===== src/rtl/logic_input.sv =====
// logic_input: synchronizes an async trigger and stretches each rising edge into a fixed-length pulse plus clear strobe.
module logic_input #(
  parameter int SYNC_STAGES = 2,
  parameter int PULSE_LEN = 8
) (
  input  logic clk,
  input  logic rst,
  input  logic tx,
  output logic tx_out,
  output logic clr
);
  typedef enum logic [1:0] {IDLE, ACTIVE, CLEAR} state_t;
  state_t state, next_state;
  logic [SYNC_STAGES-1:0] sync;
  logic hist;
  logic rise;
  logic [7:0] cnt, next_cnt;
  assign rise = sync[SYNC_STAGES-1] & ~hist;
  // Sync chain and history reset high so a TX held through reset release is not an edge.
  always_ff @(posedge clk or posedge rst) begin
    if (rst) begin
      sync <= '1;
      hist <= 1'b1;
      state <= IDLE;
      cnt <= '0;
      tx_out <= 1'b0;
      clr <= 1'b0;
    end else begin
      sync <= {sync[SYNC_STAGES-2:0], tx};
      hist <= sync[SYNC_STAGES-1];
      state <= next_state;
      cnt <= next_cnt;
      tx_out <= next_state == ACTIVE;
      clr <= next_state == CLEAR;
    end
  end
  always_comb begin
    next_state = state;
    next_cnt = cnt;
    case (state)
      IDLE: if (rise) begin
        next_state = ACTIVE;
        next_cnt = 8'(PULSE_LEN - 1);
      end
      ACTIVE: if (cnt == 8'd0) next_state = CLEAR;
              else next_cnt = cnt - 8'd1;
      CLEAR: next_state = IDLE;
      default: next_state = IDLE;
    endcase
  end
endmodule


===== config.mk =====
export PLATFORM = ihp-sg13g2
export DESIGN_NAME = logic_input
export DESIGN_NICKNAME = d
export VERILOG_FILES = /design/src/rtl/logic_input.sv
export SDC_FILE = /design/constraint.sdc
export NUM_CORES = 1
export LEC_CHECK = 0
export ABC_AREA = 1
export BUFFER_PORTS_ARGS = -buffer_cell sg13g2_buf_2
export CAP_MARGIN = 10
export CORE_AREA = 35 35 98 101
export DETAILED_ROUTE_END_ITERATION = 10
export DIE_AREA = 0 0 133 136
export PLACE_DENSITY_LB_ADDON = 0.15
export REMOVE_ABC_BUFFERS = 1
export SLEW_MARGIN = 20
export SYNTH_ARGS = -nofsm -noshare
export SYNTH_HDL_FRONTEND = slang
export SYNTH_SLANG_ARGS = --single-unit

===== constraint.sdc =====
create_clock -name clk -period 1.7 [get_ports clk]
set_input_delay 0 -clock clk [delete_from_list [all_inputs] [get_ports clk]]
set_output_delay 0 -clock clk [all_outputs]
set_load 0.02 [all_outputs]

# ---- After elaboration in Yosys (flattened, before gate mapping)
# Cells that the tools add are included.
# Widths: inputs -> output; s select.
dict set report totals {
  elab_cells 24
  input_bits 3
  output_inout_bits 2
  register_bits 15
}
dict set report classes {
  addsub 1
  muxes 6
  bitwise_logic 2
  n_eq_ne 5
  reduce_logical 4
}
# op n
set op_table {}
lappend op_table {{$mux 8} 2}
lappend op_table {{$pmux 8 s2} 1}
lappend op_table {{$logic_not 8->1} 1}
lappend op_table {{$sub 8x1->8 const B} 1}
lappend op_table {{$eq 2x1->1 const B} 2}
lappend op_table {{$mux 2} 2}
lappend op_table {{$ne 2x2->1 const B} 2}
lappend op_table {{$pmux 2 s2} 1}
lappend op_table {{$reduce_and 3->1} 1}
lappend op_table {{$eq 2x2->1 const B} 1}
lappend op_table {{$logic_not 2->1} 1}
lappend op_table {{$reduce_bool 2->1} 1}
lappend op_table {{$and 1x1->1} 1}
lappend op_table {{$not 1->1} 1}

# ---- Logic depth before layout (Yosys ltp)
# Gate-level depths: netlist of run 1.
dict set report logic_depth {
  word_depth 5
  mapped_depth 8
}

# ---- Least setup slack after synthesis of run 1
# OpenSTA, ideal clock, no wires.
dict set report synth_timing {
  path_type {reg2reg}
  start {register cnt[1]}
  end {register cnt[0]}
  required_time_ns 1.581
  path_slack_ns 0.675
  stages_incl_launch_ff 9
  arrival_time_ns 0.905
  period_less_slack_ns 1.025
  path_cell_list {dfrbpq_1 -> nor2_2 -> nand3_1 -> nor3_2 -> nand3_1 -> nand2_2 -> nand2_2 -> nand2_1 -> nand2_1}
}
dict set report synth_via {
  elab_chain_len 3
}
# element line_no
set synth_rtl {}
lappend synth_rtl {{start: declaration} 17} ;# logic [7:0] cnt, next_cnt;
lappend synth_rtl {{start signal: assignment} 32} ;# cnt <= next_cnt;
lappend synth_rtl {{$logic_not 8->1} 45} ;# ACTIVE: if (cnt == 8'd0) next_state = CLEAR;
lappend synth_rtl {{$ne 2x2->1 (no line)} --}
lappend synth_rtl {{$reduce_and 3->1 (no line)} --}
# Every way passes these cells.
# A chain may end at the register's enable or synchronous reset.

# ---- Worst setup path in the final report of run 1
dict set report layout_timing {
  start {register cnt[0]}
  end {register cnt[3]}
}
dict set report layout_via {
  elab_chain_len 3
  word_cells_on_any_way 6
  cone_classes {add/sub (1); eq/ne (1); mux (2); reduce/logical (2)}
}
# element line_no
set layout_rtl {}
lappend layout_rtl {{$sub 8x1->8 / $logic_not 8->1 (equally long branches)} {46, 45}}
lappend layout_rtl {{$mux 8 / $ne 2x2->1 (equally long branches)} --}
lappend layout_rtl {{$pmux 8 s2 / $reduce_and 3->1 (equally long branches)} --}
# Several ways; a longest one is shown, not always the timed one. The select of a mux whose other input is x is not followed.

==> results of run 1 <==
[power by group through the flow]
stage	clock [mW]	combinational (mW)	sequential (mW)
2_1_floorplan	0	0.198	0.580
3_3_place_gp	0	0.286	0.584
3_5_place_dp	0	0.284	0.582
5_1_grt	0.114	0.326	0.578
4_1_cts	0.106	0.287	0.572
6_report	0.104	0.279	0.572
[cells in the mapped netlist]
master | number | area (µm²)
a21oi_1 | 4 | 36.3
buf_2 | 1 | 9.07
dfrbpq_1 | 13 | 637
inv_1 | 11 | 59.9
nand2_1 | 23 | 167
nand2_2 | 2 | 21.8
nand3_1 | 12 | 109
nand3b_1 | 1 | 12.7
nand4_1 | 1 | 10.9
nor2_1 | 3 | 21.8
nor2_2 | 1 | 10.9
nor2b_1 | 1 | 9.07
nor3_2 | 1 | 16.3
o21ai_1 | 1 | 9.07
[worst max-delay path by stage]
stage                         end          startpoint  slack, ns
2_1_floorplan  cnt[0]$_DFFE_PP0P_  cnt[1]$_DFFE_PP0P_       0.67
3_3_place_gp   cnt[2]$_DFFE_PP0P_  cnt[0]$_DFFE_PP0P_       0.50
3_5_place_dp   cnt[0]$_DFFE_PP0P_  cnt[0]$_DFFE_PP0P_       0.48
4_1_cts        cnt[0]$_DFFE_PP0P_  cnt[0]$_DFFE_PP0P_       0.45
5_1_grt        cnt[3]$_DFFE_PP0P_  cnt[0]$_DFFE_PP0P_       0.34
6_report       cnt[3]$_DFFE_PP0P_  cnt[0]$_DFFE_PP0P_       0.45
[through the flow]
stage	worst slack [ns]	area, µm²
floorplan	0.673	1120
global placement	0.498	1180
detailed placement	0.485	1180
CTS	0.446	1230
global route	0.340	1230
finish	0.454	1230
[cells by family (layout without fill, tap and decap cells)]
family | count (synthesis) | after routing | share of synthesized area
and+or+nand+nor | 45 | 45 | 0.335
buffers and inverters | 12 | 23 | 0.0610
DFF | 13 | 13 | 0.563
AOI/OAI and AO/OA | 5 | 5 | 0.0401
[area by class of cell]
| type | instances | area (µm²) |
|---|---|---|
| Clock buffer | 3 | 27.2 |
| Multi-Input combinational cell | 50 | 425 |
| Sequential cell | 13 | 637 |
| Timing Repair Buffer | 8 | 74.4 |
| Clock inverter | 1 | 5.44 |
| Fill cell | 278 | 2570 |
| Inverter | 11 | 59.9 |
[layer usage]
metal | vias up | routed length, µm | track usage
Metal4 | 0 | 0 | 0
Metal3 | 0 | 699 | 0.0219
Metal1 | 270 | - | -
Metal5 | - | 0 | 0
Metal2 | 208 | 1080 | 0.0373
[flip-flops by register name, indices dropped and copies added (netlist names)]
| name | flops |
|---|---|
| cnt | 8 |
| state | 1 |
| sync | 2 |
| hist | 1 |
| clr | 1 |
[what timing repair did]
| action | 4_1_cts | 5_1_grt |
|---|---|---|
| hold endpoints to repair | 1 | 0 |
| hold buffers | 1 | 0 |
| setup buffers | 0 | 0 |
[worst max-delay path, cell delays in order, from the launching register on]
cell      delay (ns)
dfrbpq_1        0.25
nor2_2          0.08
nand3_1         0.18
nor3_2          0.15
nand3_1         0.14
nand2_2         0.09
buf_1           0.12
nand3_1         0.08
nand2_1         0.05
==> key figures, run 1 <==
Worst setup path
  • Worst-path fanout max: 6
  • Data required, critical path: 1.77 ns
  • R2R Setup Slk: 0.45 ns
  • CP Data Arrival Time: 1.32 ns
  • R2r startpoint: cnt[0]$_DFFE_PP0P_
  • Reg2reg path depth: 8
  • Reg-to-Reg End: cnt[3]$_DFFE_PP0P_
  • Startpoint Class: flop
  • CP endpoint kind: flop
  • Crit path kind: flop to flop

Flow run
  • Max-cap violation count: 0

Power and ir drop
  • Combinational fraction of design power: 0.292
  • VDD IR max: 4380 µV
  • Reg power frac: 0.599
  • Pint: 0.662 mW
  • Total power: 0.954 mW
  • Clock share of power: 0.108
  • Switching share of power: 0.306
  • PwrDens: 777 nW/µm²
  • Pleak: 160 nW
  • Net Switching: 0.292 mW

CTS
  • CTS tree: built
  • Clock Latency Late Sink: 0.18 ns
  • Clock Pin Slew Worst Setup and Hold Paths: 0.08 ns
  • CTS resizes: 0
  • Longest Clk Path Bufs: 2
  • Clock sinks: 13
  • CTS Root Buffer Type: buf_2
  • CTS buffer count: 3
  • H-tree level count: 1

Detailed routing
  • Post-DR wirelength/cell: 20.7 µm
  • Antenna viol nets, final: 0
  • Vias per inst: 5.56
  • Final wirelength: 1.78 mm
  • Drt pass-1 iters: 3
  • Remaining DRCs: 0
  • DRT iter0 DRCs: 12
  • Vias: 478

Place
  • Post-Place Cells: 81
  • GPL Wtd Cong: 0.453
  • Port Buffer Count: 4
  • Post-DP HPWL: 1.34 mm

Yosys
  • Register area share after synthesis: 0.563
  • Post-synth cell types: 14
  • Synthesized instance count: 75
  • Synthesized area: 1130 µm²
  • Synthesized flop and latch total: 13
  • Synth warn: 1
  • Mapped Avg Cell Area: 15.1 µm²

Die
  • Ports: 5
  • Die H: 136 µm
  • Die Span X: 133 µm
  • # Taps: 0
  • Row count: 16
  • Core area: 3800 µm²
  • Starting Density: 0.297
  • Die Area: 18100 µm²

Timing
  • Tightest Pin Transition: 0.235 ns
  • Fmax: 803 MHz
  • Crit path time final: 1.25 ns
  • RSZ-0062 raised after global routing: no
  • Worst rel slew slack: 0.906
  • Period utilization: 0.733
  • Clk_skew: 0.0119 ns
  • Slew Viols, Final: 0
  • Final Setup Violations: 0
  • Worst hold slack: 0.163 ns
  • TNS Setup: 0 ns
  • Final Hold Viols: 0
  • Max-fanout violation count: 0

Hold path
  • Worst hold path class: input pin to asynchronous set/reset pin

Cells and area
  • Fin cells: 86
  • Layout cell share with drive strength beyond 1: 0.128
  • N_diodes: 0
  • Final nets: 90
  • Fin util: 0.323
  • Most frequent cells in the layout: 23 x nand2_1, 13 x dfrbpq_1, 12 x inv_1, 12 x nand3_1, 7 x buf_2
  • Area growth syn-to-layout: 8.67%
  • Commonest non-fill, non-tap cell in the layout: nand2_1

GRT
  • Initial antenna violation count: 0
  • Total gr overflow: 0
  • Vias in the first global route: 506
  • First-pass GRT wire length: 2.86 mm
  • GRT Overall Usage: 0.0143
  • Largest net degree at the start of global routing: 9

Status
  • Outcome: complete, no violations
No activity file was read; power rests on OpenSTA's default activity.
==> inputs of run 2 (changes only) <==
==> constraint.sdc (replaced) <==
create_clock -name clk -period 1.2 [get_ports clk]
set_input_delay 0 -clock clk [delete_from_list [all_inputs] [get_ports clk]]
set_output_delay 0 -clock clk [all_outputs]
set_load 0.02 [all_outputs]
==> key figures, run 2 (synthesized netlist as in run 1, its figures left out) <==
Status
  • Outcome: complete, no violations

GRT
  • Largest net degree at the start of global routing: 9
  • First-pass GRT wire length: 2.96 mm
  • GRT Overall Usage: 0.0148
  • Total gr overflow: 0
  • Initial antenna violation count: 0
  • Vias in the first global route: 501

Timing
  • Period utilization: 0.919
  • Final Hold Viols: 0
  • RSZ-0062 raised after global routing: no
  • Crit path time final: 1.10 ns
  • TNS Setup: 0 ns
  • Worst rel slew slack: 0.905
  • Final Setup Violations: 0
  • Clk_skew: 0.00810 ns
  • Slew Viols, Final: 0
  • Tightest Pin Transition: 0.238 ns
  • Max-fanout violation count: 0
  • Fmax: 907 MHz

Worst setup path
  • Crit path kind: flop to flop
  • CP endpoint kind: flop
  • Startpoint Class: flop
  • Worst-path fanout max: 8
  • CP Data Arrival Time: 1.17 ns
  • Data required, critical path: 1.26 ns

CTS
  • H-tree level count: 1
  • Clock Pin Slew Worst Setup and Hold Paths: 0.08 ns
  • CTS Root Buffer Type: buf_2
  • Clock Latency Late Sink: 0.18 ns
  • CTS buffer count: 3
  • CTS tree: built
  • Longest Clk Path Bufs: 2
  • Clock sinks: 13

Power and ir drop
  • Pleak: 160 nW
  • Total power: 1.42 mW
  • PwrDens: 1110 nW/µm²
  • VDD IR max: 4700 µV

Die
  • Starting Density: 0.297
  • Ports: 5
  • Die H: 136 µm
  • Core area: 3800 µm²
  • Die Area: 18100 µm²
  • Row count: 16
  • # Taps: 0
  • Die Span X: 133 µm

Cells and area
  • Fin util: 0.334
  • Largest register FFs: 8
  • Most frequent cells in the layout: 23 x nand2_1, 12 x inv_1, 12 x nand3_1, 12 x dfrbpq_1, 9 x buf_2
  • # fillers: 269
  • Top reg by flops: cnt
  • Biggest regs: cnt x8, sync x2
  • N_diodes: 0
  • Layout cell share with drive strength beyond 1: 0.154
  • Final nets: 95
  • Area growth syn-to-layout: 12.4%
  • Commonest non-fill, non-tap cell in the layout: nand2_1

Place
  • GPL Wtd Cong: 0.453
  • Post-DP HPWL: 1.42 mm
  • Port Buffer Count: 4

Detailed routing
  • Remaining DRCs: 0
  • Drt pass-1 iters: 4
  • Vias: 490
  • DRT iter0 DRCs: 11
  • Final wirelength: 1.88 mm
  • Post-DR wirelength/cell: 20.7 µm
  • Antenna viol nets, final: 0
  • Vias per inst: 5.38

Hold path
  • Worst hold path class: input pin to asynchronous set/reset pin

Flow run
  • Max-cap violation count: 0
==> run 2: final cells by class <==
type                            instances  area, µm²  share of cell area
Sequential cell                        13        639               0.503
Multi-Input combinational cell         50        425               0.334
Timing Repair Buffer                   13        114              0.0900
Inverter                               11       59.9              0.0471
Clock buffer                            3       27.2              0.0214
Clock inverter                          1       5.44             0.00429
==> run 2: power breakdown <==
part	internal (mW)	switching [mW]
clock network	0.0530	0.0916
registers	0.749	0.0550
logic	0.178	0.288
total	0.980	0.435
==> run 2: critical path: stages (launching register included) <==
cell	delay, ns
dfrbpq_2	0.22
nor2_2	0.08
nand3_1	0.13
nor3_2	0.12
nand3_1	0.13
nand2_2	0.07
nand2_2	0.13
nand2_1	0.06
nand2_1	0.05
==> run 2: repair_timing <==
| item | CTS | global route |
|---|---|---|
| setup endpoints to repair | 0 | 7 |
| hold buffers | 1 | 0 |
| hold endpoints to repair | 1 | 0 |
| resized for setup | 0 | 1 |
| setup buffers | 0 | 3 |
==> run 2: per-stage QoR <==
stage	cell area, µm²	setup WS (ns)	cells	hold slack, ns
global placement	1200	0.123	83	0.109
floorplan	1120	0.173	74	0.0508
detailed placement	1200	0.0633	83	0.112
global route	1270	0.00216	91	0.196
finish	1270	0.0974	91	0.195
CTS	1240	0.0364	88	0.191
==> run 2: path summary, 6_finish.rpt <==
path	from	endpoint	slack (ns)	cells past startpoint
setup / recovery	cnt[1]$_DFFE_PP0P_	cnt[0]$_DFFE_PP0P_	0.1	8
setup reg to reg	cnt[1]$_DFFE_PP0P_	cnt[0]$_DFFE_PP0P_	0.1	8
hold reg to reg	sync[0]$_DFF_PP1_	sync[1]$_DFF_PP1_	0.21	0
min in group clk	sync[0]$_DFF_PP1_	sync[1]$_DFF_PP1_	0.21	0
hold / removal	rst	cnt[1]$_DFFE_PP0P_	0.19	2
max in group asynchronous	rst	clr$_DFF_PP0_	0.76	3
==> run 2: per-layer routing <==
layer / up-vias / global-route usage / wire (µm)
Metal5: - / 0 / 0
Metal4: 0 / 0 / 20
Metal3: 4 / 0.0221 / 711
Metal2: 208 / 0.0393 / 1150
Metal1: 278 / - / -
==> inputs of run 3 (changes only) <==
--- a/config.mk
+++ b/config.mk
@@ -11,7 +11,7 @@
 export CORE_AREA = 35 35 98 101
 export DETAILED_ROUTE_END_ITERATION = 10
 export DIE_AREA = 0 0 133 136
-export PLACE_DENSITY_LB_ADDON = 0.15
+export PLACE_DENSITY_LB_ADDON = 0.08
 export REMOVE_ABC_BUFFERS = 1
 export SLEW_MARGIN = 20
 export SYNTH_ARGS = -nofsm -noshare
==> key figures, run 3 (synthesized netlist as in run 1, its figures left out) <==
Cells and area
  • Fin util: 0.344
  • Largest register FFs: 8
  • Layout cell share with drive strength beyond 1: 0.204
  • Top reg by flops: cnt
  • Fin cells: 93
  • Commonest non-fill, non-tap cell in the layout: nand2_1
  • Biggest regs: cnt x8, sync x2
  • Most frequent cells in the layout: 21 x nand2_1, 12 x inv_1, 12 x nand3_1, 11 x dfrbpq_1, 9 x buf_2
  • N_diodes: 0
  • Final nets: 97
  • Area growth syn-to-layout: 15.7%

CTS
  • CTS Root Buffer Type: buf_2
  • Clock Pin Slew Worst Setup and Hold Paths: 0.08 ns
  • Clock Latency Late Sink: 0.17 ns
  • H-tree level count: 1
  • Clock sinks: 13
  • Longest Clk Path Bufs: 2
  • CTS buffer count: 3
  • CTS tree: built

GRT
  • Vias in the first global route: 503
  • Initial antenna violation count: 0
  • Total gr overflow: 0
  • First-pass GRT wire length: 2.88 mm
  • Largest net degree at the start of global routing: 9
  • GRT Overall Usage: 0.0148

Worst setup path
  • Reg2reg path depth: 8
  • Crit path kind: flop to flop
  • Reg-to-Reg End: cnt[3]$_DFFE_PP0P_
  • Worst-path fanout max: 4
  • R2R Setup Slk: 0.09 ns
  • Data required, critical path: 1.27 ns
  • CP Data Arrival Time: 1.17 ns
  • CP endpoint kind: flop
  • Startpoint Class: flop
  • R2r startpoint: cnt[0]$_DFFE_PP0P_

Detailed routing
  • DR WL Metal4: 5 µm
  • Drt pass-1 iters: 3
  • Antenna viol nets, final: 0
  • Post-DR wirelength/cell: 20.0 µm
  • Vias per inst: 5.49
  • Vias: 511
  • Remaining DRCs: 0
  • Metal3 wire length: 868 µm
  • WL Metal2: 988 µm
  • DRT iter0 DRCs: 29
  • Final wirelength: 1.86 mm

Die
  • Die H: 136 µm
  • Starting Density: 0.297
  • # Taps: 0
  • Die Area: 18100 µm²
  • Die Span X: 133 µm
  • Core area: 3800 µm²
  • Row count: 16
  • Ports: 5

Timing
  • Worst rel slew slack: 0.906
  • Crit path time final: 1.11 ns
  • Final Hold Viols: 0
  • RSZ-0062 raised after global routing: yes
  • Final Setup Violations: 0
  • Clk_skew: 0.00787 ns
  • Max-fanout violation count: 0
  • Period utilization: 0.921
  • Worst hold slack: 0.165 ns
  • Fmax: 905 MHz
  • Slew Viols, Final: 0
  • Tightest Pin Transition: 0.235 ns

Power and ir drop
  • Combinational fraction of design power: 0.353
  • PwrDens: 1130 nW/µm²
  • Clock share of power: 0.098
  • VDD IR max: 2750 µV
  • Total power: 1.47 mW
  • Pint: 1.03 mW
  • Switching share of power: 0.303
  • Pleak: 159 nW
  • Reg power frac: 0.549
  • Net Switching: 0.446 mW

Hold path
  • Worst hold path class: input pin to asynchronous set/reset pin

Flow run
  • Max-cap violation count: 0

Place
  • Port Buffer Count: 4
  • Post-Place Cells: 83
  • Post-DP HPWL: 1.34 mm
  • GPL Wtd Cong: 0.461

Status
  • Outcome: complete, no violations
run 3: cell types whose count changed in the layout (fill, tap and decap cells not counted):
cell and delta:
nand2_2 +2, dfrbpq_1 -1, nand2_1 -2, buf_4 +2, dfrbpq_2 +1
run 3: repair_timing:
item | CTS | global route
endpoints found under the setup margin | 0 | 8
gates resized for setup | 0 | 6
hold buffers | 1 | 0
endpoints found under the hold margin | 1 | 0
setup buffers | 0 | 5
run 3: stage by stage:
step	setup slack, ns	setup TNS (ns)	cell area, µm²
final	0.0948	0	1310
after global routing	-0.0449	-0.188	1310
after CTS	0.0640	0	1240
after detailed placement	0.0876	0	1190
after global placement	0.0858	0	1190
after floorplan	0.173	0	1120
run 3: layout make-up:
type | count | area [µm²]
clock buffer | 3 | 27.2
clock inverter | 1 | 5.44
fill | 257 | 2490
inverter | 11 | 59.9
multi-input combinational | 50 | 432
sequential | 13 | 640
timing repair buffer | 15 | 143
run 3: worst max-delay path by stage:
stage	startpoint	end	slack, ns	cells past startpoint
after floorplan	cnt[1]$_DFFE_PP0P_	cnt[0]$_DFFE_PP0P_	0.17	8
after global placement	cnt[0]$_DFFE_PP0P_	cnt[4]$_DFFE_PP0P_	0.09	8
after detailed placement	cnt[0]$_DFFE_PP0P_	cnt[5]$_DFFE_PP0P_	0.09	8
after CTS	cnt[0]$_DFFE_PP0P_	cnt[6]$_DFFE_PP0P_	0.06	8
after global routing	cnt[0]$_DFFE_PP0P_	cnt[5]$_DFFE_PP0P_	-0.04	8
final	cnt[0]$_DFFE_PP0P_	cnt[3]$_DFFE_PP0P_	0.09	8
run 3: worst max-delay path: stages, from the launching register on:
cell	delay, ns
dfrbpq_2	0.21
nor2_2	0.08
nand3_1	0.12
nor3_2	0.14
nand3_1	0.15
nand2_2	0.07
buf_2	0.10
nand3_1	0.08
nand2_1	0.05
run 3: power by group through the flow:
stage          combinational (mW)  clock, mW  sequential [mW]
4_1_cts                     0.425      0.152            0.811
5_1_grt                     0.586      0.164            0.818
6_report                    0.520      0.144            0.809
3_3_place_gp                0.421          0            0.827
3_5_place_dp                0.417          0            0.826
2_1_floorplan               0.281          0            0.821
run 3: per-layer routing:
| layer | up-vias | track usage | share of wire |
|---|---|---|---|
| Metal1 | 282 | - | - |
| Metal2 | 227 | 0.0317 | 0.53 |
| Metal3 | 2 | 0.0278 | 0.47 |
| Metal4 | 0 | 0 | 0.0027 |
| Metal5 | - | 0 | 0 |
